**src/rtl/game_pkg.sv**
```systemverilog
// game_pkg -- constants shared by the game-side RTL.
//   BTN_* : bit positions inside the 6-bit button vector
//           {carry, chop, down, up, right, left}.
//   DEBOUNCE_DEFAULT / REPEAT_DEFAULT : default timing parameters.
//   cnt_width() : counter width able to hold n-1, never narrower than 1 bit.
package game_pkg;

  localparam int unsigned NUM_BTN   = 6;
  localparam int unsigned BTN_LEFT  = 0;
  localparam int unsigned BTN_RIGHT = 1;
  localparam int unsigned BTN_UP    = 2;
  localparam int unsigned BTN_DOWN  = 3;
  localparam int unsigned BTN_CHOP  = 4;
  localparam int unsigned BTN_CARRY = 5;

  // 10 ms at 65 MHz
  localparam int unsigned DEBOUNCE_DEFAULT = 650000;
  localparam int unsigned REPEAT_DEFAULT   = 15;

  function automatic int unsigned cnt_width(input int unsigned n);
    return (n > 1) ? $clog2(n) : 1;
  endfunction

endpackage

```
**src/rtl/player_input_if.sv**
```systemverilog
// player_input_if -- frame marker, raw buttons and conditioned player inputs.
//   vsync_in   : frame marker (rising edge = frame boundary)
//   btn_in     : raw buttons {carry, chop, down, up, right, left}
//   left/right/up/down : frame-stable direction levels
//   chop/carry : one-frame press pulses
//   frame_tick : one-cycle pulse after each vsync_in rising edge
// master drives vsync_in/btn_in; slave (player_input) drives the rest.
interface player_input_if;

  logic       vsync_in;
  logic [5:0] btn_in;
  logic       left;
  logic       right;
  logic       up;
  logic       down;
  logic       chop;
  logic       carry;
  logic       frame_tick;

  modport master (
    output vsync_in, btn_in,
    input  left, right, up, down, chop, carry, frame_tick
  );

  modport slave (
    input  vsync_in, btn_in,
    output left, right, up, down, chop, carry, frame_tick
  );

endinterface

```
**src/rtl/debounce.sv**
```systemverilog
// debounce -- 2-FF synchronizer followed by a stability counter.
//   clk_in    : system clock
//   reset_n   : asynchronous active-low reset
//   noisy_in  : raw asynchronous input
//   clean_out : debounced level; follows the synced input only after it has
//               differed from clean_out for DEBOUNCE_CYCLES consecutive cycles
module debounce
  import game_pkg::*;
#(
  parameter int unsigned DEBOUNCE_CYCLES = DEBOUNCE_DEFAULT
) (
  input  logic clk_in,
  input  logic reset_n,
  input  logic noisy_in,
  output logic clean_out
);

  localparam int unsigned   CW       = cnt_width(DEBOUNCE_CYCLES);
  localparam logic [CW-1:0] CNT_LAST = CW'(DEBOUNCE_CYCLES - 1);

  logic          sync1;
  logic          sync2;
  logic [CW-1:0] cnt;

  always_ff @(posedge clk_in or negedge reset_n) begin
    if (!reset_n) begin
      sync1     <= 1'b0;
      sync2     <= 1'b0;
      cnt       <= '0;
      clean_out <= 1'b0;
    end else begin
      sync1 <= noisy_in;
      sync2 <= sync1;
      if (sync2 == clean_out) begin
        cnt <= '0;
      end else if (cnt == CNT_LAST) begin
        clean_out <= sync2;
        cnt       <= '0;
      end else begin
        cnt <= cnt + 1'b1;
      end
    end
  end

endmodule

```
**src/rtl/player_input.sv**
```systemverilog
// player_input -- button conditioning for the vsync-clocked game logic.
//   clk_in  : system pixel clock
//   reset_n : asynchronous active-low reset
//   bus     : player_input_if.slave (vsync_in, btn_in in; conditioned
//             directions, chop/carry pulses and frame_tick out)
// Buttons are synchronized and debounced per bit; outputs only change on the
// cycle after a vsync_in rising edge. Directions are levels with opposing
// pairs masked to 0; chop/carry are one-frame pulses from pending flags.
// Build option: PLAYER_INPUT_REPEAT_EN adds chop auto-repeat every
// REPEAT_FRAMES frames while chop is held.
module player_input
  import game_pkg::*;
#(
  parameter int unsigned DEBOUNCE_CYCLES = DEBOUNCE_DEFAULT,
  parameter int unsigned REPEAT_FRAMES   = REPEAT_DEFAULT
) (
  input  logic           clk_in,
  input  logic           reset_n,
  player_input_if.slave  bus
);

  logic [NUM_BTN-1:0] clean;
  logic               chop_d;
  logic               carry_d;
  logic               vsync_d;
  logic               frame_edge;
  logic               press_chop;
  logic               press_carry;
  logic               pend_chop;
  logic               pend_carry;
  logic               rpt_fire;

  for (genvar i = 0; i < NUM_BTN; i++) begin : g_btn
    debounce #(
      .DEBOUNCE_CYCLES (DEBOUNCE_CYCLES)
    ) u_debounce (
      .clk_in    (clk_in),
      .reset_n   (reset_n),
      .noisy_in  (bus.btn_in[i]),
      .clean_out (clean[i])
    );
  end

  assign frame_edge  = bus.vsync_in & ~vsync_d;
  assign press_chop  = clean[BTN_CHOP]  & ~chop_d;
  assign press_carry = clean[BTN_CARRY] & ~carry_d;

`ifdef PLAYER_INPUT_REPEAT_EN
  localparam int unsigned   RW       = cnt_width(REPEAT_FRAMES);
  localparam logic [RW-1:0] RPT_LAST = RW'(REPEAT_FRAMES - 1);

  logic [RW-1:0] rpt_cnt;

  // The press frame itself advances the count, so the re-arm lands on the
  // boundary before frame REPEAT_FRAMES and chop pulses in that frame.
  assign rpt_fire = frame_edge & clean[BTN_CHOP] & (rpt_cnt == RPT_LAST);

  always_ff @(posedge clk_in or negedge reset_n) begin
    if (!reset_n) begin
      rpt_cnt <= '0;
    end else if (!clean[BTN_CHOP] || press_chop) begin
      rpt_cnt <= '0;
    end else if (frame_edge) begin
      rpt_cnt <= (rpt_cnt == RPT_LAST) ? '0 : rpt_cnt + 1'b1;
    end
  end
`else
  // REPEAT_FRAMES has no effect in this build; it is kept in the parameter
  // list so both builds instantiate identically.
  assign rpt_fire = 1'b0 && (REPEAT_FRAMES != 0);
`endif

  always_ff @(posedge clk_in or negedge reset_n) begin
    if (!reset_n) begin
      vsync_d        <= 1'b0;
      chop_d         <= 1'b0;
      carry_d        <= 1'b0;
      pend_chop      <= 1'b0;
      pend_carry     <= 1'b0;
      bus.frame_tick <= 1'b0;
      bus.left       <= 1'b0;
      bus.right      <= 1'b0;
      bus.up         <= 1'b0;
      bus.down       <= 1'b0;
      bus.chop       <= 1'b0;
      bus.carry      <= 1'b0;
    end else begin
      vsync_d        <= bus.vsync_in;
      chop_d         <= clean[BTN_CHOP];
      carry_d        <= clean[BTN_CARRY];
      bus.frame_tick <= frame_edge;

      // Outputs load on the same edge that raises frame_tick.
      if (frame_edge) begin
        bus.left  <= clean[BTN_LEFT]  & ~clean[BTN_RIGHT];
        bus.right <= clean[BTN_RIGHT] & ~clean[BTN_LEFT];
        bus.up    <= clean[BTN_UP]    & ~clean[BTN_DOWN];
        bus.down  <= clean[BTN_DOWN]  & ~clean[BTN_UP];
        bus.chop  <= pend_chop;
        bus.carry <= pend_carry;
      end

      // A new press wins over the boundary clear, deferring it one frame.
      pend_chop  <= press_chop | rpt_fire | (pend_chop & ~frame_edge);
      pend_carry <= press_carry | (pend_carry & ~frame_edge);
    end
  end

endmodule

```
**src/flat_wrapper.sv**
```systemverilog
// flat-port wrapper written by rule: the top's interface ports become plain ports
module player_input_flat import game_pkg::*;
#(
  parameter int unsigned DEBOUNCE_CYCLES = DEBOUNCE_DEFAULT,
  parameter int unsigned REPEAT_FRAMES   = REPEAT_DEFAULT
)
  (clk_in, reset_n, bus_vsync_in, bus_btn_in, bus_left, bus_right, bus_up, bus_down, bus_chop, bus_carry, bus_frame_tick);
  player_input_if bus_i ();
  input  logic clk_in;
  input  logic reset_n;
  input wire logic [$bits(bus_i.vsync_in)-1:0] bus_vsync_in;
  input wire logic [$bits(bus_i.btn_in)-1:0] bus_btn_in;
  output wire logic [$bits(bus_i.left)-1:0] bus_left;
  output wire logic [$bits(bus_i.right)-1:0] bus_right;
  output wire logic [$bits(bus_i.up)-1:0] bus_up;
  output wire logic [$bits(bus_i.down)-1:0] bus_down;
  output wire logic [$bits(bus_i.chop)-1:0] bus_chop;
  output wire logic [$bits(bus_i.carry)-1:0] bus_carry;
  output wire logic [$bits(bus_i.frame_tick)-1:0] bus_frame_tick;
  assign bus_i.vsync_in = bus_vsync_in;
  assign bus_i.btn_in = bus_btn_in;
  assign bus_left = bus_i.left;
  assign bus_right = bus_i.right;
  assign bus_up = bus_i.up;
  assign bus_down = bus_i.down;
  assign bus_chop = bus_i.chop;
  assign bus_carry = bus_i.carry;
  assign bus_frame_tick = bus_i.frame_tick;
  player_input #(.DEBOUNCE_CYCLES(DEBOUNCE_CYCLES), .REPEAT_FRAMES(REPEAT_FRAMES)) u_core (.clk_in(clk_in), .reset_n(reset_n), .bus(bus_i));
endmodule
```
**config.mk**
```make
export PLATFORM = ihp-sg13g2
export DESIGN_NAME = player_input_flat
export DESIGN_NICKNAME = d
export VERILOG_FILES = /design/src/rtl/game_pkg.sv /design/src/rtl/player_input_if.sv /design/src/rtl/debounce.sv /design/src/rtl/player_input.sv /design/src/flat_wrapper.sv
export SDC_FILE = /design/constraint.sdc
export NUM_CORES = 1
export LEC_CHECK = 0
export ABC_AREA = 1
export BUFFER_PORTS_ARGS = -buffer_cell sg13g2_buf_4
export CAP_MARGIN = 5
export CORE_AREA = 18 18 182 185
export DETAILED_ROUTE_END_ITERATION = 8
export DIE_AREA = 0 0 200 203
export GPL_ROUTABILITY_DRIVEN = 0
export PLACE_DENSITY = 0.74
export REMOVE_ABC_BUFFERS = 1
export SLEW_MARGIN = 20
export SYNTH_ARGS = -nofsm -noshare
export SYNTH_HDL_FRONTEND = slang
export SYNTH_SLANG_ARGS = --single-unit
```
**constraint.sdc**
```tcl
create_clock -name clk_in -period 1.5 [get_ports clk_in]
set_input_delay 0.3 -clock clk_in [delete_from_list [all_inputs] [get_ports clk_in]]
set_output_delay 0.3 -clock clk_in [all_outputs]
set_load 0.02 [all_outputs]
```
**ihp-sg13g2_excerpts/config.mk**
```make
# From ihp-sg13g2/config.mk (excerpt)
# A value set with ?= is a default, which the design's own settings replace.
export DONT_USE_CELLS += \
sg13g2_lgcp_1 \
sg13g2_sighold \
sg13g2_slgcp_1 \
sg13g2_dfrbp_2
export CORE_MARGIN ?= 17.5
export PLACE_DENSITY ?= 0.65
export MIN_ROUTING_LAYER    ?= Metal2
export MAX_ROUTING_LAYER    ?= Metal5
```
**ihp-sg13g2_excerpts/tech.lef**
```lef
# From ihp-sg13g2/lef/sg13g2_tech.lef (excerpt)
LAYER Metal2
  TYPE ROUTING ;
  DIRECTION VERTICAL ;
  PITCH 0.48 ;
  WIDTH 0.20 ;
END Metal2
LAYER Metal3
  TYPE ROUTING ;
  DIRECTION HORIZONTAL ;
  PITCH 0.42 ;
  WIDTH 0.20 ;
END Metal3
LAYER Metal4
  TYPE ROUTING ;
  DIRECTION VERTICAL ;
  PITCH 0.48 ;
  WIDTH 0.20 ;
END Metal4
LAYER Metal5
  TYPE ROUTING ;
  DIRECTION HORIZONTAL ;
  PITCH 0.42 ;
  WIDTH 0.20 ;
END Metal5
# From ihp-sg13g2/lef/sg13g2_stdcell.lef (excerpt)
SITE CoreSite
  CLASS CORE ;
  SIZE 0.48 BY 3.78 ;
END CoreSite
```
**ihp-sg13g2_excerpts/setRC.tcl**
```tcl
# From ihp-sg13g2/setRC.tcl (excerpt)
# kohm/um and pF/um, for estimates until the routed wires are extracted.
set_layer_rc -layer Metal2 -resistance 2.53519E-03 -capacitance 1.69121E-04
set_layer_rc -layer Metal3 -resistance 1.54329E-03 -capacitance 1.82832E-04
set_layer_rc -layer Metal4 -resistance 6.31424E-04 -capacitance 1.66454E-04
set_layer_rc -layer Metal5 -resistance 6.84051E-04 -capacitance 8.57431E-05
set_wire_rc -signal -resistance 2.07259E-03 -capacitance 1.73072E-04
set_wire_rc -clock -resistance 2.48603E-03 -capacitance 1.44812E-04
```
**ihp-sg13g2_excerpts/cells.lib**
```liberty
/* Parts of the Liberty data used for synthesis and timing (excerpt, values as in the source).
   Cells: for some kinds of gate, the type with the most total area after synthesis of the first
   run. It also covers part of the worst setup path after layout of the first run. Some of that
   path's arcs have their delay table, with only the index points near the path's slews and loads.
   Further tables are examples, with their first few index points only. Other cells, attributes and
   tables are omitted. */
/* ihp-sg13g2/lib/sg13g2_stdcell_typ_1p20V_25C.lib */
library (sg13g2_stdcell_typ_1p20V_25C) {
  delay_model : table_lookup;
  capacitive_load_unit (1,pf);
  leakage_power_unit : "1pW";
  time_unit : "1ns";
  voltage_unit : "1V";
  nom_temperature : 25;
  nom_voltage : 1.2;
  operating_conditions (sg13g2_stdcell_typ_1p20V_25C) {
    process : 1;
    temperature : 25;
    voltage : 1.2;
  }
  power_lut_template (POWER_7x7ds1) {
    variable_1 : input_transition_time;
    variable_2 : total_output_net_capacitance;
  }
  lu_table_template (TIMING_DELAY_7x7ds1) {
    variable_1 : input_net_transition;
    variable_2 : total_output_net_capacitance;
  }
  power_lut_template (passive_POWER_7x1ds1) {
    variable_1 : input_transition_time;
  }
  cell (sg13g2_dfrbpq_1) {
    area : 48.9888;
    cell_leakage_power : 510.516;
    pin (Q) {
      direction : "output";
      function : "IQ";
    }
    pin (CLK) {
      direction : "input";
      capacitance : 0.00276968;
      internal_power () {
        rise_power (passive_POWER_7x1ds1) {
          index_1 ("0.0186, 0.0966");
          values ( \
            "0.0110468, 0.0106605" \
          );
        }
      }
    }
    pin (D) {
      direction : "input";
      capacitance : 0.00141962;
    }
    pin (RESET_B) {
      direction : "input";
      capacitance : 0.00508666;
    }
    ff (IQ,IQN) {
      clear : "RESET_B'";
      clocked_on : "CLK";
      next_state : "D";
    }
  }
  cell (sg13g2_dfrbpq_2) {
    area : 50.8032;
    pin (Q) {
      direction : "output";
      function : "IQ";
      timing () {
        related_pin : "CLK";
        timing_sense : non_unate;
        timing_type : rising_edge;
        cell_rise (TIMING_DELAY_7x7ds1) {
          index_1 ("0.0186, 0.0966");
          index_2 ("0.001, 0.0468");
          values ( \
            "0.167479, 0.239245", \
            "0.205028, 0.276785" \
          );
        }
      }
    }
    pin (CLK) {
      direction : "input";
      capacitance : 0.00277906;
    }
    pin (D) {
      direction : "input";
      capacitance : 0.00142328;
    }
    pin (RESET_B) {
      direction : "input";
      capacitance : 0.00513072;
    }
    ff (IQ,IQN) {
      clear : "RESET_B'";
      clocked_on : "CLK";
      next_state : "D";
    }
  }
  cell (sg13g2_inv_1) {
    area : 5.4432;
    cell_leakage_power : 63.0032;
    pin (Y) {
      direction : "output";
      function : "!(A)";
    }
    pin (A) {
      direction : "input";
      capacitance : 0.00286745;
    }
  }
  cell (sg13g2_nand2_2) {
    area : 10.8864;
    pin (Y) {
      direction : "output";
      function : "!(A*B)";
      timing () {
        related_pin : "A";
        timing_sense : negative_unate;
        timing_type : combinational;
        cell_fall (TIMING_DELAY_7x7ds1) {
          index_1 ("0.0186, 0.0966, 0.174");
          index_2 ("0.001, 0.0468");
          values ( \
            "0.027759, 0.128487", \
            "0.0486642, 0.169885", \
            "0.0604594, 0.205843" \
          );
        }
      }
    }
    pin (A) {
      direction : "input";
      capacitance : 0.00559162;
    }
    pin (B) {
      direction : "input";
      capacitance : 0.00571313;
    }
  }
  cell (sg13g2_nor2_2) {
    area : 10.8864;
    pin (Y) {
      direction : "output";
      function : "!(A+B)";
      timing () {
        related_pin : "B";
        timing_sense : negative_unate;
        timing_type : combinational;
        cell_fall (TIMING_DELAY_7x7ds1) {
          index_1 ("0.0186, 0.0966, 0.174");
          index_2 ("0.001, 0.0234");
          values ( \
            "0.0197571, 0.0476104", \
            "0.0386333, 0.0870498", \
            "0.0485818, 0.112864" \
          );
        }
      }
    }
    pin (A) {
      direction : "input";
      capacitance : 0.00580332;
    }
    pin (B) {
      direction : "input";
      capacitance : 0.00560432;
    }
  }
  cell (sg13g2_nor2b_2) {
    area : 12.7008;
    pin (Y) {
      direction : "output";
      function : "!(A+!B_N)";
      timing () {
        related_pin : "A";
        timing_sense : negative_unate;
        timing_type : combinational;
        cell_rise (TIMING_DELAY_7x7ds1) {
          index_1 ("0.0186, 0.0966, 0.174");
          index_2 ("0.001, 0.0468, 0.078");
          values ( \
            "0.0307219, 0.166918, 0.257092", \
            "0.0513053, 0.202243, 0.292557", \
            "0.0617032, 0.235822, 0.327424" \
          );
        }
      }
      timing () {
        related_pin : "B_N";
        timing_sense : positive_unate;
        timing_type : combinational;
        cell_rise (TIMING_DELAY_7x7ds1) {
          index_1 ("0.0186, 0.0966, 0.174, 0.3294");
          index_2 ("0.001, 0.0468, 0.078");
          values ( \
            "0.0785573, 0.213982, 0.30378", \
            "0.116584, 0.252127, 0.34221", \
            "0.14183, 0.278166, 0.368214", \
            "0.178896, 0.316831, 0.406917" \
          );
        }
      }
    }
    pin (A) {
      direction : "input";
      capacitance : 0.00567165;
    }
    pin (B_N) {
      direction : "input";
      capacitance : 0.00268047;
    }
  }
  cell (sg13g2_nor3_1) {
    area : 9.072;
    cell_leakage_power : 95.0841;
    pin (Y) {
      direction : "output";
      function : "!(A+B+C)";
      internal_power () {
        related_pin : "C";
        rise_power (POWER_7x7ds1) {
          index_1 ("0.0186, 0.0966");
          index_2 ("0.001, 0.0234, 0.039");
          values ( \
            "0.00333837, 0.00370559, 0.00369836", \
            "0.00318666, 0.00346449, 0.00348144" \
          );
        }
      }
    }
    pin (A) {
      direction : "input";
      capacitance : 0.00301098;
    }
    pin (B) {
      direction : "input";
      capacitance : 0.00302226;
    }
    pin (C) {
      direction : "input";
      capacitance : 0.00289876;
    }
  }
  cell (sg13g2_nor3_2) {
    area : 16.3296;
    pin (Y) {
      direction : "output";
      function : "!(A+B+C)";
      timing () {
        related_pin : "A";
        timing_sense : negative_unate;
        timing_type : combinational;
        cell_rise (TIMING_DELAY_7x7ds1) {
          index_1 ("0.0186, 0.0966, 0.174");
          index_2 ("0.001, 0.0468");
          values ( \
            "0.0698204, 0.274513", \
            "0.0948904, 0.301871", \
            "0.109775, 0.323608" \
          );
        }
      }
      timing () {
        related_pin : "C";
        timing_sense : negative_unate;
        timing_type : combinational;
        cell_rise (TIMING_DELAY_7x7ds1) {
          index_1 ("0.0186, 0.0966");
          index_2 ("0.001, 0.0468, 0.078");
          values ( \
            "0.0462979, 0.253526, 0.390759", \
            "0.0695274, 0.282839, 0.420789" \
          );
        }
      }
    }
    pin (A) {
      direction : "input";
      capacitance : 0.00575969;
    }
    pin (B) {
      direction : "input";
      capacitance : 0.0057518;
    }
    pin (C) {
      direction : "input";
      capacitance : 0.00557185;
    }
  }
}
```
# [After elaboration in Yosys (flattened, before gate mapping)]
# Index checks and enable logic that the tools add are counted.
[totals] regBits=150 inputBits=9 elab_cells=97
[op_classes] n_addsub=6 n_eq_ne=12 muxes=12 bitwise_logic=25 n_reduce_logical=6
[op_table] op="$mux W20" count=12
[op_table] op="$add A20 B1 Y20 const B" count=6
[op_table] op="$eq A20 B20 Y1 const B" count=6
[op_table] op="$not A1 Y1" count=14
[op_table] op="$reduce_and A2 Y1" count=6
[op_table] op="$and A1 B1 Y1" count=9
[op_table] op="$eq A1 B1 Y1" count=6
[op_table] op="$or A1 B1 Y1" count=2

# [Logic depth before layout (Yosys ltp)]
# Gate-level depths: netlist of the first run.
[depth] ltp_word=5 mapped_depth=14 mapped_depth_nobuf=14

# [By module]
# A second synthesis of the first run with hierarchy kept.
[unflattened] cells_unflattened=696 area_unflattened_um2=12045.8
[by_module_without_submodules] mod="debounce" n_inst=6 cells_each=108 area_each_um2=1865.2 seq_area_each_um2=1126.7
[by_module_without_submodules] mod="player_input" n_inst=1 cells_each=48 area_each_um2=854.6 seq_area_each_um2=587.9

# [Worst setup path before layout of the first run]
# Ideal clock, no wire load.
[synth_path] kind="reg2reg" start="register u_core.g_btn[5].u_debounce.cnt[0]" end="register u_core.g_btn[5].u_debounce.cnt[19]" setup_time_ns=0.119 t_arrival_ns=1.333 t_required_ns=1.381 slack_ns=0.048 path_stages_with_launch=10 n_path_buf=0 period_less_slack_ns=1.452 path_cell_list="dfrbpq_1 nand2_2 nor3_2 nand4_1 nor3_2 nand4_1 nor3_2 nand3_1 nand2b_2 nor2b_2"
[synth_via] elab_chain_len=3 word_cells_on_any_way=4
[synth_lines] element="start: declaration" line_no="debounce.sv:23" rtl="logic [CW-1:0] cnt;"
[synth_lines] element="start signal: assignment" line_no="debounce.sv:40" rtl="cnt <= cnt + 1'b1;"
[synth_lines] element="$add A20 B1 Y20 or $eq A20 B20 Y1 (tied branches)" line_no="debounce.sv:40, debounce.sv:36"
[synth_lines] element="$mux W20 *" line_no="debounce.sv:36" rtl="end else if (cnt == CNT_LAST) begin"
[synth_lines] element="$mux W20 *" line_no="debounce.sv:34" rtl="if (sync2 == clean_out) begin"
# Every way passes the cells marked *; elsewhere a longest branch is shown, timed or not.
# A chain may end at the register's enable or synchronous reset.

# [Final worst setup path of the first run]
[layout_path] start="register u_core.g_btn[3].u_debounce.cnt[0]" end="register u_core.g_btn[3].u_debounce.cnt[16]"
[layout_via] elab_chain_len=3 word_cells_on_any_way=4
[layout_lines] element="start: declaration" line_no="debounce.sv:23"
[layout_lines] element="start signal: assignment" line_no="debounce.sv:40"
[layout_lines] element="$add A20 B1 Y20 or $eq A20 B20 Y1 (tied branches)" line_no="debounce.sv:40, debounce.sv:36"
[layout_lines] element="$mux W20 *" line_no="debounce.sv:36"
[layout_lines] element="$mux W20 *" line_no="debounce.sv:34"
# Marks and branches as above.

# [Use of the excerpt's cells after synthesis of the first run]
[synth_cells_by_type] lib_cell="dfrbpq_1" count=150 total_area_um2=7348.3
[synth_cells_by_type] lib_cell="nor3_1" count=107 total_area_um2=970.7
[synth_cells_by_type] lib_cell="inv_1" count=97 total_area_um2=528.0
[synth_cells_by_type] lib_cell="nor2b_2" count=13 total_area_um2=165.1
[synth_cells_by_type] lib_cell="nor3_2" count=9 total_area_um2=147.0
[synth_cells_by_type] lib_cell="nand2_2" count=6 total_area_um2=65.3
[synth_cells_by_type] lib_cell="nor2_2" count=4 total_area_um2=43.5
[synth_cells_by_type] lib_cell="types not in the excerpt (20)" count=306 total_area_um2=2616.4
[synth_cells_by_type] lib_cell="total" count=692 total_area_um2=11884.3

# [Worst setup path after layout of the first run, arc by arc]
# Loads are pin plus wire capacitance. Wire resistance can move a delay away from a plain table lookup.
[layout_launch] kind="reg2reg" launch_clock_arrival_ns=0.3639
[layout_path_arcs] lib_cell="dfrbpq_2" arc="CLK -> Q" edge_in_out="rise -> rise" wire_delay_in_ns=0.0000 input_transition_ns=0.0235 output_load_pF=0.0162 cell_delay_ns=0.1936
[layout_path_arcs] lib_cell="nand3_1" arc="C -> Y" edge_in_out="rise -> fall" wire_delay_in_ns=0.0001 input_transition_ns=0.0458 output_load_pF=0.0101 cell_delay_ns=0.1220
[layout_path_arcs] lib_cell="nor2b_2" arc="A -> Y" edge_in_out="fall -> rise" wire_delay_in_ns=0.0001 input_transition_ns=0.1053 output_load_pF=0.0094 cell_delay_ns=0.0806
[layout_path_arcs] lib_cell="nand2_2" arc="A -> Y" edge_in_out="rise -> fall" wire_delay_in_ns=0.0001 input_transition_ns=0.0687 output_load_pF=0.0103 cell_delay_ns=0.0642
[layout_path_arcs] lib_cell="nor2b_2" arc="A -> Y" edge_in_out="fall -> rise" wire_delay_in_ns=0.0001 input_transition_ns=0.0493 output_load_pF=0.0158 cell_delay_ns=0.0846
[layout_path_arcs] lib_cell="nand2_2" arc="A -> Y" edge_in_out="rise -> fall" wire_delay_in_ns=0.0002 input_transition_ns=0.0839 output_load_pF=0.0159 cell_delay_ns=0.0836
[layout_path_arcs] lib_cell="nor3_2" arc="A -> Y" edge_in_out="fall -> rise" wire_delay_in_ns=0.0002 input_transition_ns=0.0668 output_load_pF=0.0087 cell_delay_ns=0.1199
[layout_path_arcs] lib_cell="nand2_2" arc="A -> Y" edge_in_out="rise -> fall" wire_delay_in_ns=0.0000 input_transition_ns=0.0920 output_load_pF=0.0090 cell_delay_ns=0.0684
[layout_path_arcs] lib_cell="nor2b_2" arc="A -> Y" edge_in_out="fall -> rise" wire_delay_in_ns=0.0000 input_transition_ns=0.0499 output_load_pF=0.0132 cell_delay_ns=0.0768
[layout_path_arcs] lib_cell="nand2_2" arc="A -> Y" edge_in_out="rise -> fall" wire_delay_in_ns=0.0001 input_transition_ns=0.0738 output_load_pF=0.0253 cell_delay_ns=0.1036
[layout_path_arcs] lib_cell="nor2b_2" arc="A -> Y" edge_in_out="fall -> rise" wire_delay_in_ns=0.0002 input_transition_ns=0.0919 output_load_pF=0.0188 cell_delay_ns=0.1083
[layout_path_arcs] lib_cell="nor2b_2" arc="B_N -> Y" edge_in_out="rise -> rise" wire_delay_in_ns=0.0001 input_transition_ns=0.1012 output_load_pF=0.0148 cell_delay_ns=0.1588
[layout_path_arcs] lib_cell="nor2_2" arc="B -> Y" edge_in_out="rise -> fall" wire_delay_in_ns=0.0001 input_transition_ns=0.0842 output_load_pF=0.0071 cell_delay_ns=0.0479
[layout_path_arcs] lib_cell="nor3_2" arc="C -> Y" edge_in_out="fall -> rise" wire_delay_in_ns=0.0000 input_transition_ns=0.0332 output_load_pF=0.0031 cell_delay_ns=0.0604
[layout_path_end] t_arrival_ns=1.7382 t_required_ns=1.7393 slack_ns=0.0011

==> results of run 1 <==
-- synthesized netlist by cell type (3+ instances only) --
cell type / count
nand3_1: 17
inv_1: 97
nand2_2: 6
a21oi_1: 13
nor2b_2: 13
nor2_1: 123
and3_1: 4
nand3b_1: 3
nand4_1: 14
nand2_1: 59
and2_1: 6
nor3_2: 9
xor2_1: 7
buf_1: 3
nor3_1: 107
o21ai_1: 16
nor4_1: 9
nand2b_1: 5
mux2_1: 4
nor2_2: 4
nor2b_1: 18
dfrbpq_1: 150
-- worst min path at each step --
stage	from	to	cells past startpoint	slack, ns
floorplan	u_core.g_btn[0].u_debounce.sync1	u_core.g_btn[0].u_debounce.sync2	0	0.18
global route	bus_btn_in[2]	u_core.g_btn[2].u_debounce.sync1	1	0.001
CTS	bus_btn_in[0]	u_core.g_btn[0].u_debounce.sync1	1	0.004
detailed placement	u_core.g_btn[4].u_debounce.sync1	u_core.g_btn[4].u_debounce.sync2	0	0.18
global placement	u_core.g_btn[5].u_debounce.sync1	u_core.g_btn[5].u_debounce.sync2	0	0.18
finish	bus_btn_in[2]	u_core.g_btn[2].u_debounce.sync1	1	0.02
-- cell usage in the layout, fill, tap and decap left out, types with 6 or more instances in the layout --
cell,netlist,layout
nand3_1,17,17
nor2b_2,13,21
buf_4,0,17
a21oi_1,13,12
buf_2,0,14
o21ai_1,16,16
dfrbpq_1,150,140
nand4_1,14,14
nor3_1,107,89
nor2_1,123,109
buf_8,0,33
nand2_2,6,30
buf_1,3,82
and2_1,6,6
inv_1,97,104
nor3_2,9,27
nor2_2,4,18
xor2_1,7,7
buf_16,0,16
nand2_1,59,35
dfrbpq_2,0,10
nor4_1,9,9
nor2b_1,18,10
-- per-stage QoR --
stage,area [um^2],util,TNS (ns),cells
6_report,14800,0.556,0,866
5_1_grt,14800,0.556,-1.92,866
4_1_cts,14100,0.531,0,828
3_5_place_dp,12600,0.472,-0.00821,767
3_3_place_gp,12600,0.472,0,767
2_1_floorplan,11900,-,0,689
-- routing by layer --
layer | share of wire | GRT usage | up-vias
Metal4 | 0.019 | 0 | 0
Metal2 | 0.55 | 0.131 | 2150
Metal1 | - | - | 2726
Metal5 | 0 | 0 | -
Metal3 | 0.43 | 0.0949 | 51
-- layout make-up --
class	count	area [um^2]
fillers	1386	11800
flip-flops and latches	150	7370
multi-input cells	442	4290
clock buffers	49	1500
repair buffers	118	1050
inverters	97	533
clock inverters	10	54.4
-- logic make-up (layout without fill, tap and decap cells) --
logic type      count (synthesis)  after routing  synth area share
compound gates                 29             29            0.0221
xor+xnor                        8              8           0.00977
buf+inv                       100            274            0.0463
flops                         150            150             0.618
mux                             4              4           0.00611
simple gates                  401            401             0.297
-- repair_timing --
| action | 4_1_cts | 5_1_grt |
|---|---|---|
| setup buffers | 2 | 34 |
| pin swaps | 3 | 28 |
| endpoints found under the hold margin | 0 | 5 |
| hold buffers | 0 | 5 |
| gates resized for setup | 0 | 88 |
| setup endpoints to repair | 5 | 37 |
-- sequential cells by signal, indices dropped and copies added, names as in the netlist, 6 cells and up --
signal and cells:
u_core.g_btn.u_debounce.clean_out 6, u_core.g_btn.u_debounce.cnt 120, u_core.g_btn.u_debounce.sync1 6, u_core.g_btn.u_debounce.sync2 6
-- power by group through the flow --
stage	sequential [mW]	clock (mW)	combinational (mW)
floorplan	5.53	0	0.0546
global placement	5.53	0	0.170
detailed placement	5.53	0	0.174
CTS	5.49	4.59	0.176
global route	5.49	4.79	0.211
finish	5.49	4.54	0.187
==> results.toml, run 1 <==
[timing]
slew_violations = 0
slew_headroom = 0.895
finClkSkew_ns = 0.00597
whs_ns = 0.0234
final-hold-violation-count = 0
period_minus_slack_ns = 1.50
finalCritPeriodShare = 0.999
setup_viol = 0
drv_fanout = 1
max_freq_mhz = 667
rsz0062_at_grt = "yes"
setup_slack_ns = 0.00109
worst_pin_slew_ns = 0.262

[setup_path]
cp_num_buf_inv = 0
path_cells = "nand3_1 > nor2b_2 > nand2_2 > nor2b_2 > nand2_2 > nor3_2 > nand2_2 > nor2b_2 > nand2_2 > nor2b_2 > nor2b_2 > nor2_2 > nor3_2"
r2r-start = "u_core.g_btn[3].u_debounce.cnt[0]"
critical_path.max_fanout = 4
path_delay_family = "simple AND/OR/NAND/NOR gates"
r2r-end = "u_core.g_btn[3].u_debounce.cnt[16]"
crit_path_start_kind = "flip-flop"
cp.arrival_ns = 1.74
critPathLaunch = "u_core.g_btn[3].u_debounce.cnt[0]"
cp-endpoint = "u_core.g_btn[3].u_debounce.cnt[16]"
cpPeakStageDelay_ns = 0.19
reg2reg_depth = 13
crit_top_cell = "nor2b_2"
slowest_stage = "dfrbpq_2"
critPathKind = "flip-flop to flip-flop"
worst-path-stages = 13
cp.required_ns = 1.74
timing.reg2reg.setup_slack_ns = 0.001
critPathCaptureType = "flip-flop"

[drt]
metal4WireLength_um = 322
wl_metal2_um = 9390
dr_wl_metal3_um = 7470
drc = 0
drt-initial-drc-count = 182
routedWlPerCell_um = 19.8
drtAntennaViolNets = 0
dr_total_vias = 4927
routed_wl_um = 17200
first_pass_iters = 4
vias_per_cell = 5.69

[pwr]
ir_drop_mv = 12.8
p_sw_frac = 0.147
power_frac_comb = 0.018
internal-power_mw = 8.72
p_clk_frac = 0.444
netSwitchingPower_mw = 1.50
pwr_density_cell_mw_per_mm2 = 691
p_leak_nw = 837
fin_total_pwr_mw = 10.2
pwr-share-seq = 0.538

[global_routing]
grt_max_degree = 17
grt_overflow = 0
grt_pass1_wl_um = 27300
antenna_found_initial = 0
grt_pass1_vias = 4813
grt_use_total = 0.0557

[final_layout]
antenna_cells = 0
drive_gt1_frac = 0.222
fin_nets = 867
area_growth_pct = 24.5

[die]
initial_core_util = 0.447
tap_cells = 0
fp.dieW_um = 200
dieArea_mm2 = 0.0406
num_io_pins = 16
fp.coreArea_mm2 = 0.0266
die_h_um = 203
rows = 43

[synth]
yosysWarnings = 1
synth_top_area_share = 0.618
netlist_area_mm2 = 0.0119
synth_cell_types = 27
syn_inst = 692
ys_ff_latch = 150
ys.flop_type = "dfrbpq_1"
synth_top_cell_by_area = "dfrbpq_1"
ys_seq_area_frac = 0.618
synth_area_per_cell_um2 = 17.2
synthTopCellsByArea = "dfrbpq_1 62%, nor3_1 8.2%, nor2_1 7.5%"

[cts]
insertion_delay_ns = 0.37
cts_tree = "done"
clock-sinks = 150
clkTransAtPathRegs_ns = 0.02
cts-root-buf = "buf_8"
cts-buffers-inserted = 49
clk_path_buf_depth = 3
cts_max_level = 5

[outcome]
violations = "fanout limit"
status = "complete, but fails checks"

[hold_path]
hold_path.class = "primary input to flip-flop"

[place]
hpwl_um = 11500
io_buffers = 15
dpl_worst_slack_ns = -0.00687

[run]
drv_cap = 0
No activity file was read; power rests on OpenSTA's default activity.
==> run 2, diff against run 1 <==
--- a/config.mk
+++ b/config.mk
@@ -13,6 +13,7 @@
 export DIE_AREA = 0 0 200 203
 export GPL_ROUTABILITY_DRIVEN = 0
 export PLACE_DENSITY = 0.74
+export RECOVER_POWER = 25
 export REMOVE_ABC_BUFFERS = 1
 export SLEW_MARGIN = 20
 export SYNTH_ARGS = -nofsm -noshare
==> run 2 against run 1 <==
  * The run still ends with fanout limit unresolved
  * Utilization down 0.10 points
  * Via count up 0.45%
  * Total power about the same
  * First-iteration DRC count up 6.6%
  * Sequential power about the same
  * Register-to-register slack about the same
  * Largest power group unchanged
==> results.toml, run 2 (synthesis gave the netlist of run 1 again) <==
[run]
drv_cap = 0

[outcome]
status = "complete, but fails checks"
violations = "fanout limit"

[setup_path]
crit_top_cell = "nor2b_2"
path_cells = "nand3_1 > nor2b_2 > nand2_2 > nor2b_2 > nand2_2 > nor3_2 > nand2_2 > nor2b_2 > nand2_2 > nor2b_2 > nor2b_2 > nor2_2 > nor3_2"
cp.required_ns = 1.74
cp.arrival_ns = 1.74
r2r-start = "u_core.g_btn[3].u_debounce.cnt[0]"
cp_num_buf_inv = 0
worst-path-stages = 13
path_delay_family = "simple AND/OR/NAND/NOR gates"
crit_path_start_kind = "flip-flop"
reg2reg_depth = 13
critPathCaptureType = "flip-flop"
critPathKind = "flip-flop to flip-flop"
timing.reg2reg.setup_slack_ns = 0.0009
critPathLaunch = "u_core.g_btn[3].u_debounce.cnt[0]"
slowest_stage = "dfrbpq_2"
critical_path.max_fanout = 4
cpPeakStageDelay_ns = 0.19

[timing]
max_freq_mhz = 667
slew_violations = 0
period_minus_slack_ns = 1.50
rsz0062_at_grt = "yes"
final-hold-violation-count = 0
worst_pin_slew_ns = 0.270
drv_fanout = 1
slew_headroom = 0.892
finalCritPeriodShare = 0.999
whs_ns = 0.153
finClkSkew_ns = 0.00656
setup_viol = 0

[global_routing]
grtUsagemetal2 = 0.131
grt_pass1_vias = 4813
grt_use_metal4 = 0
grt_use_total = 0.0557
antenna_found_initial = 0
grt_busiest_layer = "Metal2"
grt_pass1_wl_um = 27300
use_metal3 = 0.0949
grt_max_degree = 17
grt_overflow = 0

[pwr]
ir_drop_mv = 11.6
pwr-share-seq = 0.538
internal-power_mw = 8.71
fin_total_pwr_mw = 10.2
pwr_density_cell_mw_per_mm2 = 692
p_clk_frac = 0.444
p_leak_nw = 836
power_frac_comb = 0.018
netSwitchingPower_mw = 1.50
p_sw_frac = 0.147

[final_layout]
final_common_cell = "dfrbpq_1"
top_register = "u_core.g_btn.u_debounce.cnt"
fillers = 1390
drive_gt1_frac = 0.207
fin_nets = 867
largest_reg_flops = 120
area_growth_pct = 24.3
layout_common_cells = "140 x dfrbpq_1, 109 x nor2_1, 104 x inv_1, 89 x nor3_1, 88 x buf_1"
antenna_cells = 0
final_cells = 866

[drt]
drc = 0
dr_total_vias = 4949
routedWlPerCell_um = 19.8
routed_wl_um = 17200
drtAntennaViolNets = 0
first_pass_iters = 4
vias_per_cell = 5.71
wl_metal2_um = 9390
dr_wl_metal3_um = 7470
metal4WireLength_um = 312
drt-initial-drc-count = 194

[place]
dp_cells = 767
hpwl_um = 11500
io_buffers = 15

[die]
tap_cells = 0
num_io_pins = 16
initial_core_util = 0.447
rows = 43
fp.dieW_um = 200
die_h_um = 203
fp.coreArea_mm2 = 0.0266
dieArea_mm2 = 0.0406

[hold_path]
min_delay_path_depth = 1
hold_path.class = "primary input to flip-flop"
min-delay-start = "bus_btn_in[2]"

[cts]
insertion_delay_ns = 0.37
cts-root-buf = "buf_8"
cts-buffers-inserted = 49
cts_max_level = 5
clock-sinks = 150
clkTransAtPathRegs_ns = 0.02
clk_path_buf_depth = 3
cts_tree = "done"
==> run 2: changes by cell type in the layout (fill, tap and decap cells not counted), sizes merged <==
| cell | previous run | this run |
|---|---|---|
| buf | 162 | 155 |
| dlygate4sd2 | 0 | 7 |
==> run 2: worst paths after layout <==
path                                                       to
setup / recovery           u_core.g_btn[3].u_debounce.cnt[16]
hold / removal               u_core.g_btn[2].u_debounce.sync1
setup reg to reg           u_core.g_btn[3].u_debounce.cnt[16]
hold reg to reg              u_core.g_btn[4].u_debounce.sync2
max in group asynchronous  u_core.g_btn[3].u_debounce.cnt[15]
min in group asynchronous  u_core.g_btn[1].u_debounce.cnt[19]
==> run 2: power groups by stage <==
stage	Sequential [mW]	Clock (mW)	Combinational (mW)
after floorplan	5.53	0	0.0546
after global placement	5.53	0	0.170
after detailed placement	5.53	0	0.174
after CTS	5.49	4.59	0.176
after global routing	5.49	4.79	0.205
final	5.49	4.54	0.181
==> run 2: layer usage <==
| metal | vias up | share of wire |
|---|---|---|
| Metal5 | - | 0.00041 |
| Metal3 | 56 | 0.43 |
| Metal4 | 2 | 0.018 |
| Metal1 | 2726 | - |
| Metal2 | 2165 | 0.55 |
==> run 2: repair_timing <==
item | 4_1_cts | 5_1_grt
pin swaps | 3 | 28
hold buffers | 0 | 5
setup buffers | 2 | 34
endpoints found under the hold margin | 0 | 5
gates resized for setup | 0 | 88
setup endpoints to repair | 5 | 37
==> run 2: worst reg2reg max path, stage delays in order, from the launching register on <==
cell	delay [ns]
dfrbpq_2	0.19
nand3_1	0.12
nor2b_2	0.08
nand2_2	0.06
nor2b_2	0.08
nand2_2	0.08
nor3_2	0.12
nand2_2	0.07
nor2b_2	0.08
nand2_2	0.10
nor2b_2	0.11
nor2b_2	0.16
nor2_2	0.05
nor3_2	0.06
==> run 2: per-stage QoR <==
step	setup WS, ns	TNS [ns]	utilization	area, um^2
2_1_floorplan	0.0483	0	-	11900
3_3_place_gp	0.0279	0	0.472	12600
3_5_place_dp	-0.00687	-0.00821	0.472	12600
4_1_cts	0.00192	0	0.531	14100
5_1_grt	-0.128	-1.92	0.555	14800
6_report	0.000909	0	0.555	14800
==> run 2: final cells by class <==
| class | count | area (um^2) | area share |
|---|---|---|---|
| repair buffers | 118 | 1020 | 0.0693 |
| inverters | 97 | 533 | 0.0361 |
| flip-flops and latches | 150 | 7370 | 0.499 |
| multi-input cells | 442 | 4290 | 0.290 |
| clock buffers | 49 | 1500 | 0.102 |
| clock inverters | 10 | 54.4 | 0.00369 |
==> run 3, diff against run 2 <==
--- a/config.mk
+++ b/config.mk
@@ -8,11 +8,11 @@
 export ABC_AREA = 1
 export BUFFER_PORTS_ARGS = -buffer_cell sg13g2_buf_4
 export CAP_MARGIN = 5
-export CORE_AREA = 18 18 182 185
+export CORE_AREA = 18 18 166 169
 export DETAILED_ROUTE_END_ITERATION = 8
-export DIE_AREA = 0 0 200 203
+export DIE_AREA = 0 0 184 187
 export GPL_ROUTABILITY_DRIVEN = 0
-export PLACE_DENSITY = 0.74
+export PLACE_DENSITY = 0.87
 export RECOVER_POWER = 25
 export REMOVE_ABC_BUFFERS = 1
 export SLEW_MARGIN = 20
==> run 3 against run 2 <==
  * Clock skew increased by 0.021 ns
  * The run ends with fanout limit, setup timing unresolved
  * Largest cell class unchanged
  * Clock power is 2% higher
  * Routed wire length grew 26%
  * Global-route usage rose by 2.5 points
  * Combinational power up 8%
  * Setup slack got worse by 0.20 ns
  * Critical path type unchanged
  * Sequential share of layout area fell by 0.061 points
  * Via count grew 13%
  * Die area decreased by 15%
  * Final cell count increased by 2.2%
  * Utilization increased by 13 points
  * Hold slack lost 0.013 ns
==> results.toml, run 3 (synthesis gave the netlist of run 1 again) <==
[final_layout]
drive_gt1_frac = 0.175
final_cells = 885
top_register = "u_core.g_btn.u_debounce.cnt"
multiInputGateArea_mm2 = 0.00419
layout_common_cells = "138 x dfrbpq_1, 118 x nor2_1, 109 x buf_1, 106 x inv_1, 94 x nor3_1"
regArea_mm2 = 0.00737
area_growth_pct = 24.5
fin_nets = 886
antenna_cells = 0
largest_reg_flops = 120
final_common_cell = "dfrbpq_1"
fillers = 866
finalInstanceArea_mm2 = 0.0148

[timing]
setup_slack_ns = -0.198
max_freq_mhz = 589
final-hold-violation-count = 0
slew_headroom = 0.900
rsz0062_at_grt = "yes"
finClkSkew_ns = 0.0272
drv_fanout = 1
slew_violations = 0
finalCritPeriodShare = 1.13
worst_pin_slew_ns = 0.250
period_minus_slack_ns = 1.70
setup_viol = 12

[setup_path]
r2r-start = "u_core.g_btn[0].u_debounce.cnt[1]"
critPathCaptureType = "flip-flop"
critical_path.max_fanout = 4
cp.arrival_ns = 1.95
critPathLaunch = "u_core.g_btn[0].u_debounce.cnt[1]"
timing.reg2reg.setup_slack_ns = -0.20
cp-endpoint = "u_core.g_btn[0].u_debounce.cnt[16]"
critPathKind = "flip-flop to flip-flop"
reg2reg_depth = 14
crit_path_start_kind = "flip-flop"
cp.required_ns = 1.75
r2r-end = "u_core.g_btn[0].u_debounce.cnt[16]"

[cts]
insertion_delay_ns = 0.38
clk_path_buf_depth = 3
cts_tree = "done"
clock-sinks = 150
cts_max_level = 5
cts-buffers-inserted = 49
clkTransAtPathRegs_ns = 0.03
cts-root-buf = "buf_8"

[place]
hpwl_um = 11500
dp_cells = 762
placed_area_mm2 = 0.0125
dpl_worst_slack_ns = -0.0433
io_buffers = 15

[drt]
vias_per_cell = 6.32
drc = 0
first_pass_iters = 5
drt-initial-drc-count = 425
drtAntennaViolNets = 0
dr_total_vias = 5596
routedWlPerCell_um = 24.4
routed_wl_um = 21600

[global_routing]
grt_pass1_wl_um = 32300
antenna_found_initial = 0
grt_overflow = 0
grt_pass1_vias = 5170
grt_use_total = 0.0803
grt_max_degree = 17

[die]
dieArea_mm2 = 0.0344
tap_cells = 0
initial_core_util = 0.547
rows = 39
die_h_um = 187
fp.coreArea_mm2 = 0.0217
num_io_pins = 16
fp.dieW_um = 184

[hold_path]
hold_path.class = "primary input to flip-flop"

[pwr]
pwr_density_cell_mw_per_mm2 = 697
fin_total_pwr_mw = 10.3
p_leak_nw = 557
ir_drop_mv = 8.64

[outcome]
violations = "fanout limit, setup timing"
status = "complete, but fails checks"

[run]
drv_cap = 0
-- run 3: cell types whose count changed in the layout (fill, tap and decap cells not counted), moves of 5 or more --
cell	before	now
nor2_2	18	9
nor2_1	109	118
nand2_2	30	23
buf_1	88	109
nand2_1	35	42
nor3_1	89	94
nor3_2	27	22
-- run 3: worst min path at each step --
stage | to | from | depth (start not counted) | slack [ns]
CTS | u_core.g_btn[1].u_debounce.sync1 | bus_btn_in[1] | 1 | 0.002
finish | u_core.g_btn[1].u_debounce.sync1 | bus_btn_in[1] | 1 | 0.14
floorplan | u_core.g_btn[0].u_debounce.sync2 | u_core.g_btn[0].u_debounce.sync1 | 0 | 0.18
global route | u_core.g_btn[1].u_debounce.sync1 | bus_btn_in[1] | 1 | 0.10
detailed placement | u_core.g_btn[4].u_debounce.sync2 | u_core.g_btn[4].u_debounce.sync1 | 0 | 0.18
global placement | u_core.g_btn[1].u_debounce.sync2 | u_core.g_btn[1].u_debounce.sync1 | 0 | 0.19
-- run 3: repair_timing --
action | in CTS | in global routing
endpoints found under the setup margin | 14 | 41
pin swaps | 7 | 26
resized for setup | 7 | 54
hold buffers | 0 | 4
endpoints found under the hold margin | 0 | 4
setup buffers | 18 | 42
-- run 3: metrics by stage --
stage                     hold WS [ns]  utilization  TNS, ns
final                            0.140        0.681    -1.35
after global routing             0.104        0.681    -3.49
after CTS                      0.00224        0.655        0
after detailed placement         0.184        0.576   -0.105
after global placement           0.185        0.576        0
after floorplan                  0.184            -        0
-- run 3: report_power, final --
part | total [mW] | internal, mW | switching [mW]
Combinational | 0.195 | 0.0619 | 0.133
Clock | 4.62 | 3.18 | 1.44
Sequential | 5.50 | 5.47 | 0.0250
Total | 10.3 | 8.71 | 1.60
-- run 3: worst max-delay path, cell delays in order, from the launching register on --
cell	delay (ns)
dfrbpq_1	0.21
nand3_1	0.15
nor2b_2	0.11
nand2_2	0.08
nor2b_2	0.08
nand2_2	0.07
nor3_2	0.15
nand2_2	0.12
nor2b_2	0.10
nand2_2	0.11
buf_1	0.10
buf_1	0.07
buf_1	0.07
o21ai_1	0.10
nor2_1	0.06
-- run 3: cell type report --
class / instances / share of cell area
sequential: 150 / 0.498
multi-input combinational: 442 / 0.283
clock buffer: 49 / 0.102
timing repair buffer: 137 / 0.0777
inverter: 97 / 0.0358
clock inverter: 10 / 0.00368
-- run 3: routing by layer --
metal / share of wire / vias up / routed length (um) / GRT usage
Metal2: 0.55 / 2532 / 11900 / 0.221
Metal4: 0.080 / 6 / 1730 / 0.00706
Metal3: 0.37 / 291 / 7930 / 0.109
Metal5: 0.0015 / - / 32 / 0
Metal1: - / 2767 / - / -
